==> config.mk <==
export PLATFORM = ihp-sg13g2
export DESIGN_NAME = csc_encode_scheduler
export DESIGN_NICKNAME = d
export VERILOG_FILES = /design/src/rtl/csc_encode_scheduler.sv
export SDC_FILE = /design/constraint.sdc
export NUM_CORES = 1
export LEC_CHECK = 0
export BUFFER_PORTS_ARGS = -buffer_cell sg13g2_buf_2
export CORE_ASPECT_RATIO = 2
export CORE_MARGIN = 25
export CORE_UTILIZATION = 50
export DETAILED_ROUTE_END_ITERATION = 8
export GPL_TIMING_DRIVEN = 0
export PLACE_DENSITY = 0.69
export SLEW_MARGIN = 10
export SYNTH_ARGS = -nofsm -noshare
export SYNTH_HDL_FRONTEND = slang
export SYNTH_SLANG_ARGS = --single-unit
==> constraint.sdc <==
create_clock -name clock -period 5.2 [get_ports clock]
set_input_delay 0.26 -clock clock [delete_from_list [all_inputs] [get_ports clock]]
set_output_delay 0.26 -clock clock [all_outputs]
set_load 0.1 [all_outputs]
==> src/rtl/csc_encode_scheduler.sv <==
// CSC encode scheduler: walks a batch of activation vectors in the iact
// feature buffer, streams each vector column-major into the CSC encoder
// through a 2-entry skid FIFO, waits for the encoder's vector-done, pulses
// the iact SRAM clear and moves on to the next vector.
module csc_encode_scheduler #(
  parameter int BUF_ADDR_WIDTH = 12,
  parameter int VEC_CNT_WIDTH  = 6,
  parameter int CLEAR_CYCLES   = 2,
  parameter int TIMEOUT_CYCLES = 64
) (
  input  logic                      clock,
  input  logic                      reset,
  input  logic                      start,
  input  logic [BUF_ADDR_WIDTH-1:0] base_addr,
  input  logic [VEC_CNT_WIDTH-1:0]  num_vectors,
  input  logic [4:0]                matrix_height,
  input  logic [4:0]                matrix_width,
  output logic                      buf_rd_en,
  output logic [BUF_ADDR_WIDTH-1:0] buf_rd_addr,
  input  logic signed [7:0]         buf_rd_data,
  output logic                      enc_data_valid,
  output logic signed [7:0]         enc_data,
  input  logic                      enc_data_ready,
  input  logic                      enc_vector_done,
  output logic                      clear_iact_sram,
  output logic                      busy,
  output logic                      done,
  output logic [VEC_CNT_WIDTH-1:0]  vector_index,
  output logic                      timeout_err
);

  localparam int TMO_W = $clog2(TIMEOUT_CYCLES + 1);
  localparam int CLR_W = $clog2(CLEAR_CYCLES + 1);
  localparam logic [VEC_CNT_WIDTH:0] VEC_ONE = 1;

  typedef enum logic [2:0] {
    IDLE,
    STREAM,
    WAIT_DONE,
    CLEAR,
    NEXT,
    FINISH
  } state_t;

  state_t state;

  // Batch configuration captured at start
  logic [VEC_CNT_WIDTH-1:0]  cfg_num;
  logic [4:0]                cfg_height;
  logic [9:0]                elem_total;
  logic [BUF_ADDR_WIDTH-1:0] vec_base;

  // Per-vector read walk and pop progress
  logic [4:0]       row;
  logic [4:0]       col;
  logic [9:0]       rd_count;
  logic [9:0]       pop_count;
  logic [TMO_W-1:0] wait_count;
  logic [CLR_W-1:0] clear_count;

  // Output FIFO: read data lands here one cycle after the strobe
  logic signed [7:0] fifo_mem [2];
  logic              wr_ptr;
  logic              rd_ptr;
  logic [1:0]        fifo_count;
  logic              inflight;

  logic       pop;
  logic       reads_left;
  logic [2:0] held;
  logic [2:0] room;
  logic       rd_issue;
  logic [9:0] elem_offset;

  assign enc_data_valid = (fifo_count != 2'd0);
  assign enc_data       = fifo_mem[rd_ptr];
  assign pop            = enc_data_valid & enc_data_ready;

  // A read may only be issued if its data is guaranteed a FIFO slot,
  // counting entries already held, the read in flight and this cycle's pop.
  assign reads_left  = (rd_count != elem_total);
  assign held        = {1'b0, fifo_count} + {2'b00, inflight};
  assign room        = 3'd2 + {2'b00, pop};
  assign rd_issue    = (state == STREAM) && reads_left && (held < room);
  assign elem_offset = ({5'd0, col} * {5'd0, cfg_height}) + {5'd0, row};

  assign buf_rd_en   = rd_issue;
  assign buf_rd_addr = rd_issue ? (vec_base + BUF_ADDR_WIDTH'(elem_offset)) : '0;

  // Skid FIFO and read-return tracking; a reset discards any read in flight
  always_ff @(posedge clock) begin
    if (reset) begin
      inflight   <= 1'b0;
      wr_ptr     <= 1'b0;
      rd_ptr     <= 1'b0;
      fifo_count <= 2'd0;
      for (int i = 0; i < 2; i++) begin
        fifo_mem[i] <= '0;
      end
    end else begin
      inflight <= rd_issue;
      if (inflight) begin
        fifo_mem[wr_ptr] <= buf_rd_data;
        wr_ptr           <= ~wr_ptr;
      end
      if (pop) begin
        rd_ptr <= ~rd_ptr;
      end
      fifo_count <= fifo_count + {1'b0, inflight} - {1'b0, pop};
    end
  end

  // Batch sequencing FSM with registered status outputs
  always_ff @(posedge clock) begin
    if (reset) begin
      state           <= IDLE;
      cfg_num         <= '0;
      cfg_height      <= '0;
      elem_total      <= '0;
      vec_base        <= '0;
      row             <= '0;
      col             <= '0;
      rd_count        <= '0;
      pop_count       <= '0;
      wait_count      <= '0;
      clear_count     <= '0;
      clear_iact_sram <= 1'b0;
      busy            <= 1'b0;
      done            <= 1'b0;
      vector_index    <= '0;
      timeout_err     <= 1'b0;
    end else begin
      done <= 1'b0;
      case (state)
        IDLE: begin
          // The done cycle is already IDLE; a start there must still be ignored
          if (start && !done) begin
            timeout_err  <= 1'b0;
            vector_index <= '0;
            cfg_num      <= num_vectors;
            cfg_height   <= matrix_height;
            elem_total   <= {5'd0, matrix_height} * {5'd0, matrix_width};
            vec_base     <= base_addr;
            row          <= '0;
            col          <= '0;
            rd_count     <= '0;
            pop_count    <= '0;
            if (num_vectors == '0) begin
              state <= FINISH;
            end else begin
              busy  <= 1'b1;
              state <= STREAM;
            end
          end
        end

        STREAM: begin
          if (rd_issue) begin
            rd_count <= rd_count + 10'd1;
            if (row == cfg_height - 5'd1) begin
              row <= '0;
              col <= col + 5'd1;
            end else begin
              row <= row + 5'd1;
            end
          end
          if (pop) begin
            pop_count <= pop_count + 10'd1;
            if (pop_count == elem_total - 10'd1) begin
              wait_count <= '0;
              state      <= WAIT_DONE;
            end
          end
        end

        WAIT_DONE: begin
          if (enc_vector_done) begin
            clear_iact_sram <= 1'b1;
            clear_count     <= '0;
            state           <= CLEAR;
          end else begin
            wait_count <= wait_count + TMO_W'(1);
            if (wait_count == TMO_W'(TIMEOUT_CYCLES - 1)) begin
              timeout_err     <= 1'b1;
              clear_iact_sram <= 1'b1;
              clear_count     <= '0;
              state           <= CLEAR;
            end
          end
        end

        CLEAR: begin
          // The encoder may report done while clearing; that is ignored here
          clear_count <= clear_count + CLR_W'(1);
          if (clear_count == CLR_W'(CLEAR_CYCLES - 1)) begin
            clear_iact_sram <= 1'b0;
            state           <= NEXT;
          end
        end

        NEXT: begin
          if ({1'b0, vector_index} + VEC_ONE == {1'b0, cfg_num}) begin
            state <= FINISH;
          end else begin
            vector_index <= vector_index + VEC_CNT_WIDTH'(1);
            vec_base     <= vec_base + BUF_ADDR_WIDTH'(elem_total);
            row          <= '0;
            col          <= '0;
            rd_count     <= '0;
            pop_count    <= '0;
            state        <= STREAM;
          end
        end

        FINISH: begin
          done  <= 1'b1;
          busy  <= 1'b0;
          state <= IDLE;
        end

        default: state <= IDLE;
      endcase
    end
  end

endmodule

Word level (Yosys, flattened, before mapping). Memories as Yosys holds them, arrays and structs flattened. A register that Yosys moved wholly into a read port is not among the register bits. Index checks and enable logic that the tools add are counted.

Flip-flop bits (word level): 90. RAM bits: 16. Input port bits: 41. Output and inout bits: 32. Logic and storage cells: 149. Memories: 1.

Memories: fifo_mem (words 2, width 8, read ports 1, clocked after memory_dff 1, write ports 2, RTL line 62) `logic signed [7:0] fifo_mem [2];`.

$add $sub $neg: 17. $mul: 2. $lt $le $gt $ge: 1. Eq/ne operators: 22. Multiplexer cells: 58. Bitwise operators: 3. Reduce and logical (&&, ||, !) cells: 25.

Operators with widths (number): case mux 10 bit (3 select lines) (2); two-way mux 10 bit (4); two-way mux 12 bit (3); two-way mux 5 bit (6); case mux 5 bit (3 select lines) (2); adder 12 x 10 -> 12 bit (2); two-way mux 3 bit (8); case mux 12 bit (2 select lines) (1); two-way mux 7 bit (3); adder 10 x 1 -> 10 bit (second input constant) (2); multiplier 5 x 5 -> 10 bit (2); two-way mux 1 bit (17); != test 2 bit (second input constant) (8); AND reduction 4 bit (4); case mux 3 bit (5 select lines) (1); case mux 7 bit (2 select lines) (1); two-way mux 6 bit (2); case mux 6 bit (2 select lines) (1); nonzero test 2 bit (6); adder 10 x 5 -> 10 bit (1); adder 5 x 1 -> 5 bit (second input constant) (2); equality test 10 bit (1); != test 10 bit (1); AND reduction 5 bit (2); 34 further kinds (46).

Logic depth before layout (Yosys ltp).
Depth in word-level cells: 7. Depth in mapped cells: 19. Depth with buffers taken out: 14.

Least setup slack after synthesis. No wires, ideal clock.

Kind: flip-flop to output port. Start: register cfg_height[2]. End: output buf_rd_addr[8]. Arrival time: 2.798 ns. Required time: 4.940 ns. Setup slack: 2.142 ns. Stages on the path, launching flop included: 17. Path buffers: 3. Path through: dfrbpq_1 > buf_8 > buf_4 > a22oi_1 > o21ai_1 > buf_2 > xor2_1 > xnor2_1 > nor2_1 > inv_1 > a221oi_1 > nor4_1 > nor4_2 > xnor2_1 > xnor2_1 > xnor2_1 > nor2_1.

Cells in the longest elaborated chain, start to end: 4.

Ends and longest elaborated chain: from (decl) (RTL line 49) `logic [4:0] cfg_height;`; from (signal assigned) (RTL line 141) `cfg_height <= matrix_height;`; multiplier 5 x 5 -> 10 bit (RTL line 85) `assign elem_offset = ({5'd0, col} * {5'd0, cfg_height}) + {5'd0, row};`; adder 10 x 5 -> 10 bit (RTL line 85); adder 12 x 10 -> 12 bit (RTL line 88) `assign buf_rd_addr = rd_issue ? (vec_base + BUF_ADDR_WIDTH'(elem_offset)) : '0;`; two-way mux 12 bit (RTL line 88); to (decl) (RTL line 19) `output logic [BUF_ADDR_WIDTH-1:0] buf_rd_addr,`.

Every way passes these cells.

Worst setup path in the final report.
Start: register col[1]. End: output buf_rd_addr[11].

Cells in the longest elaborated chain, start to end: 4.

Ends and longest elaborated chain: from (decl) (RTL line 55) `logic [4:0] col;`; from (signal assigned) (RTL line 162) `col <= col + 5'd1;`; multiplier 5 x 5 -> 10 bit (RTL line 85); adder 10 x 5 -> 10 bit (RTL line 85); adder 12 x 10 -> 12 bit (RTL line 88); two-way mux 12 bit (RTL line 88).

Every way passes these cells.

==> results.cfg <==
[worst_setup_path]
crit_path_end_kind = primary output
r2r_end = rd_count[9]$_SDFFE_PP0P_
r2r_cells = 18
rr_startpoint = elem_total[0]$_SDFFE_PP0P_
startpoint_type = flip-flop
reg2reg_slack_ns = 1.84
endpoint = buf_rd_addr[11]
crit_required_ns = 4.94
worstSetupPathType = reg -> out
crit_path_max_fanout = 8
worstSetupStartpoint = col[1]$_SDFFE_PP0P_
cp.arrival_ns = 3.83

[yosys]
yosys_register_bits = 107
ys_types = 34
yosys_warnings = 1
ys_seq_area_share_pct = 31.0
syn_inst = 1311
synth_flop_cell = dfrbpq_1
netlist_area_um2 = 16900
avgSynthCellArea_um2 = 12.9

[grt]
antenna_found_initial = 0
metal3_usage_pct = 10.6
grt_start_max_net_pins = 17
grt_pass1_vias = 8750
grt_remaining_overflow = 0
grt-busiest-layer = Metal2
grt_usage_pct = 9.67
grtUsagemetal2_pct = 29.0
metal4_usage_pct = 1.49
grt_pass1_wl_mm = 61.5

[power_and_ir_drop]
power_density_nw_per_um2 = 136
cellLeakagePower_uw = 0.925
clkPwrFrac_pct = 26.9
irDropWorstVdd_mv = 8.08
switchingPower_uw = 740
combPwrFrac_pct = 26.5
power.total_uw = 2650
switching_share_pct = 27.9
seqPwrFrac_pct = 46.5
intPower_uw = 1910

[drt]
wl_metal2_mm = 22.7
initialDrtViolationCount = 850
viasPerCell = 6.25
route.metal4.wl_mm = 4.92
wire_per_inst_um = 26.0
wl_metal3_mm = 13.0
drc = 0
wl_mm = 40.7
detail-route-antenna-nets = 0
dr.pass1.iters = 5
via_count = 9758

[hold_path]
hold_class = in -> reg

[placed_design]
hpwl_mm = 33.9
dp_cells = 1540
placed_cell_area_um2 = 18700
portBuffers = 64
gp_congestion = 0.496

[timing]
max_freq_ghz = 0.244
drv_fanout = 1
max_slew.worst_pin.slew_ns = 0.955
max_slew_margin_pct = 61.9
hold_viol = 0
setup_tns_ns = 0
finalSetupViolations = 0
rsz0062_at_grt = false
finClkSkew_ns = 0.0102
min_period_ns = 4.09
period_share_pct = 78.7
finalMaxSlewViolations = 0

[final_layout]
nNetsFinal = 1600
synthToLayoutAreaGrowth_pct = 15.1
mostFrequentLayoutCells = nand2_1 (181), nor2_1 (156), buf_1 (151)
final_cell_area_um2 = 19500
layout_commonest_cell = nand2_1
drive_above_1_share_pct = 7.49
utilization_pct = 58.5
nFillCells = 1986
diodes = 0
fin_cells = 1562

[floorplan]
pin_count = 73
die_y_um = 310
die_area_um2 = 55900
rows = 68
fp.dieW_um = 180
nWellTaps = 0
start_util_pct = 50.8
core-area_um2 = 33300

[clock_network]
clkLatencyLatePin_ns = 0.30
cts_root_buf = buf_8
cts_max_level = 4
cts.clk_slew.worst_paths_ns = 0.03
cts-resized-gates = 0
postCtsHoldBufs = 0
cts.sinks = 107
clk_path_buf_depth = 2
cts_made_buffers = 17
postCtsSetupBuffers = 0
cts_tree = built

[run]
maxCapViolCount = 0

[outcome]
status = finished with violations
violations = max-fanout violations
[cell type report]
cell class	count	area [um^2]	area share, %
tie cells	107	777	3.99
multi-input cells	1038	10400	53.3
clock buffers	17	749	3.85
repair buffers	123	1010	5.18
clock inverters	5	27.2	0.140
flip-flops and latches	107	5240	26.9
inverters	46	250	1.29
plain buffers	119	1040	5.33
[routing by layer]
metal | vias up | part of all wire [%]
Metal1 | 4889 | -
Metal2 | 4339 | 56
Metal3 | 521 | 32
Metal4 | 9 | 12
Metal5 | - | 0.11
[metrics by stage]
stage	setup WS [ns]	hold slack, ns
floorplan	2.14	0.277
global placement	1.81	0.281
detailed placement	1.44	0.284
CTS	1.07	0.0929
global route	0.718	0.0889
finish	1.11	0.131
[worst min-delay path by stage]
stage | slack [ns] | endpoint | cells after the start | startpoint
after global routing | 0.09 | fifo_mem[0][7]$_SDFFCE_PN0P_ | 3 | buf_rd_data[7]
final | 0.13 | fifo_mem[0][7]$_SDFFCE_PN0P_ | 3 | buf_rd_data[7]
after floorplan | 0.28 | fifo_mem[0][0]$_SDFFCE_PN0P_ | 2 | fifo_mem[0][0]$_SDFFCE_PN0P_
after detailed placement | 0.28 | timeout_err$_SDFFE_PP0P_ | 2 | timeout_err$_SDFFE_PP0P_
after global placement | 0.28 | timeout_err$_SDFFE_PP0P_ | 2 | timeout_err$_SDFFE_PP0P_
after CTS | 0.09 | fifo_mem[1][4]$_SDFFCE_PN0P_ | 3 | buf_rd_data[4]
[Yosys cell counts (all sizes together) (20+ instances only)]
cell type	instances	area share [%]
and2	36	1.9
nand2	183	7.9
nand2b	22	1.2
a21o	21	1.6
a21oi	103	5.6
a22oi	31	2.0
nor2b	24	1.3
xor2	59	5.1
dfrbpq	107	31
nor3	47	2.6
o21ai	90	4.8
nor2	156	6.7
mux2	25	2.7
nand3	36	1.9
a221oi	20	1.7
nor4	20	1.4
buf	119	6.1
xnor2	94	8.1
inv	46	1.5
[cell families (layout without fill, tap and decap cells)]
family	Yosys count	in the layout	share of synthesized area [%]
xor+xnor	153	153	13.1
compound gates	265	265	15.7
buf+inv	165	310	7.61
simple gates	595	595	29.8
other cells	1	107	0.0429
mux	25	25	2.68
flops	107	107	31.0
[power groups by stage]
stage / combinational [uW] / sequential, uW / clock [uW]
finish: 703 / 1230 / 714
global route: 772 / 1240 / 752
CTS: 701 / 1230 / 724
detailed placement: 697 / 1240 / 0
global placement: 656 / 1240 / 0
floorplan: 491 / 1250 / 0
[flip-flops by register name (all words and copies together), names as in the netlist, 2 cells and up, named ones only]
register / flops
fifo_mem: 16
vec_base: 12
elem_total: 10
pop_count: 10
rd_count: 10
wait_count: 7
cfg_num: 6
vector_index: 6
cfg_height: 5
col: 5
row: 5
state: 3
clear_count: 2
fifo_count: 2
[worst max-delay path, cell delays in order (launching register included)]
cell and delay, ns:
dfrbpq_1 0.19, buf_8 0.08, buf_1 0.17, buf_4 0.16, buf_1 0.17, nand2_1 0.13, xnor2_1 0.13, buf_4 0.12
buf_1 0.15, xnor2_1 0.20, nor2_1 0.24, inv_1 0.07, a221oi_1 0.31, nor4_1 0.14, nor4_2 0.27, xnor2_1 0.29
nor3_1 0.08, a221oi_1 0.19, nand3_1 0.13, a21oi_2 0.08, buf_2 0.23
No activity file was read; power rests on OpenSTA's default activity.
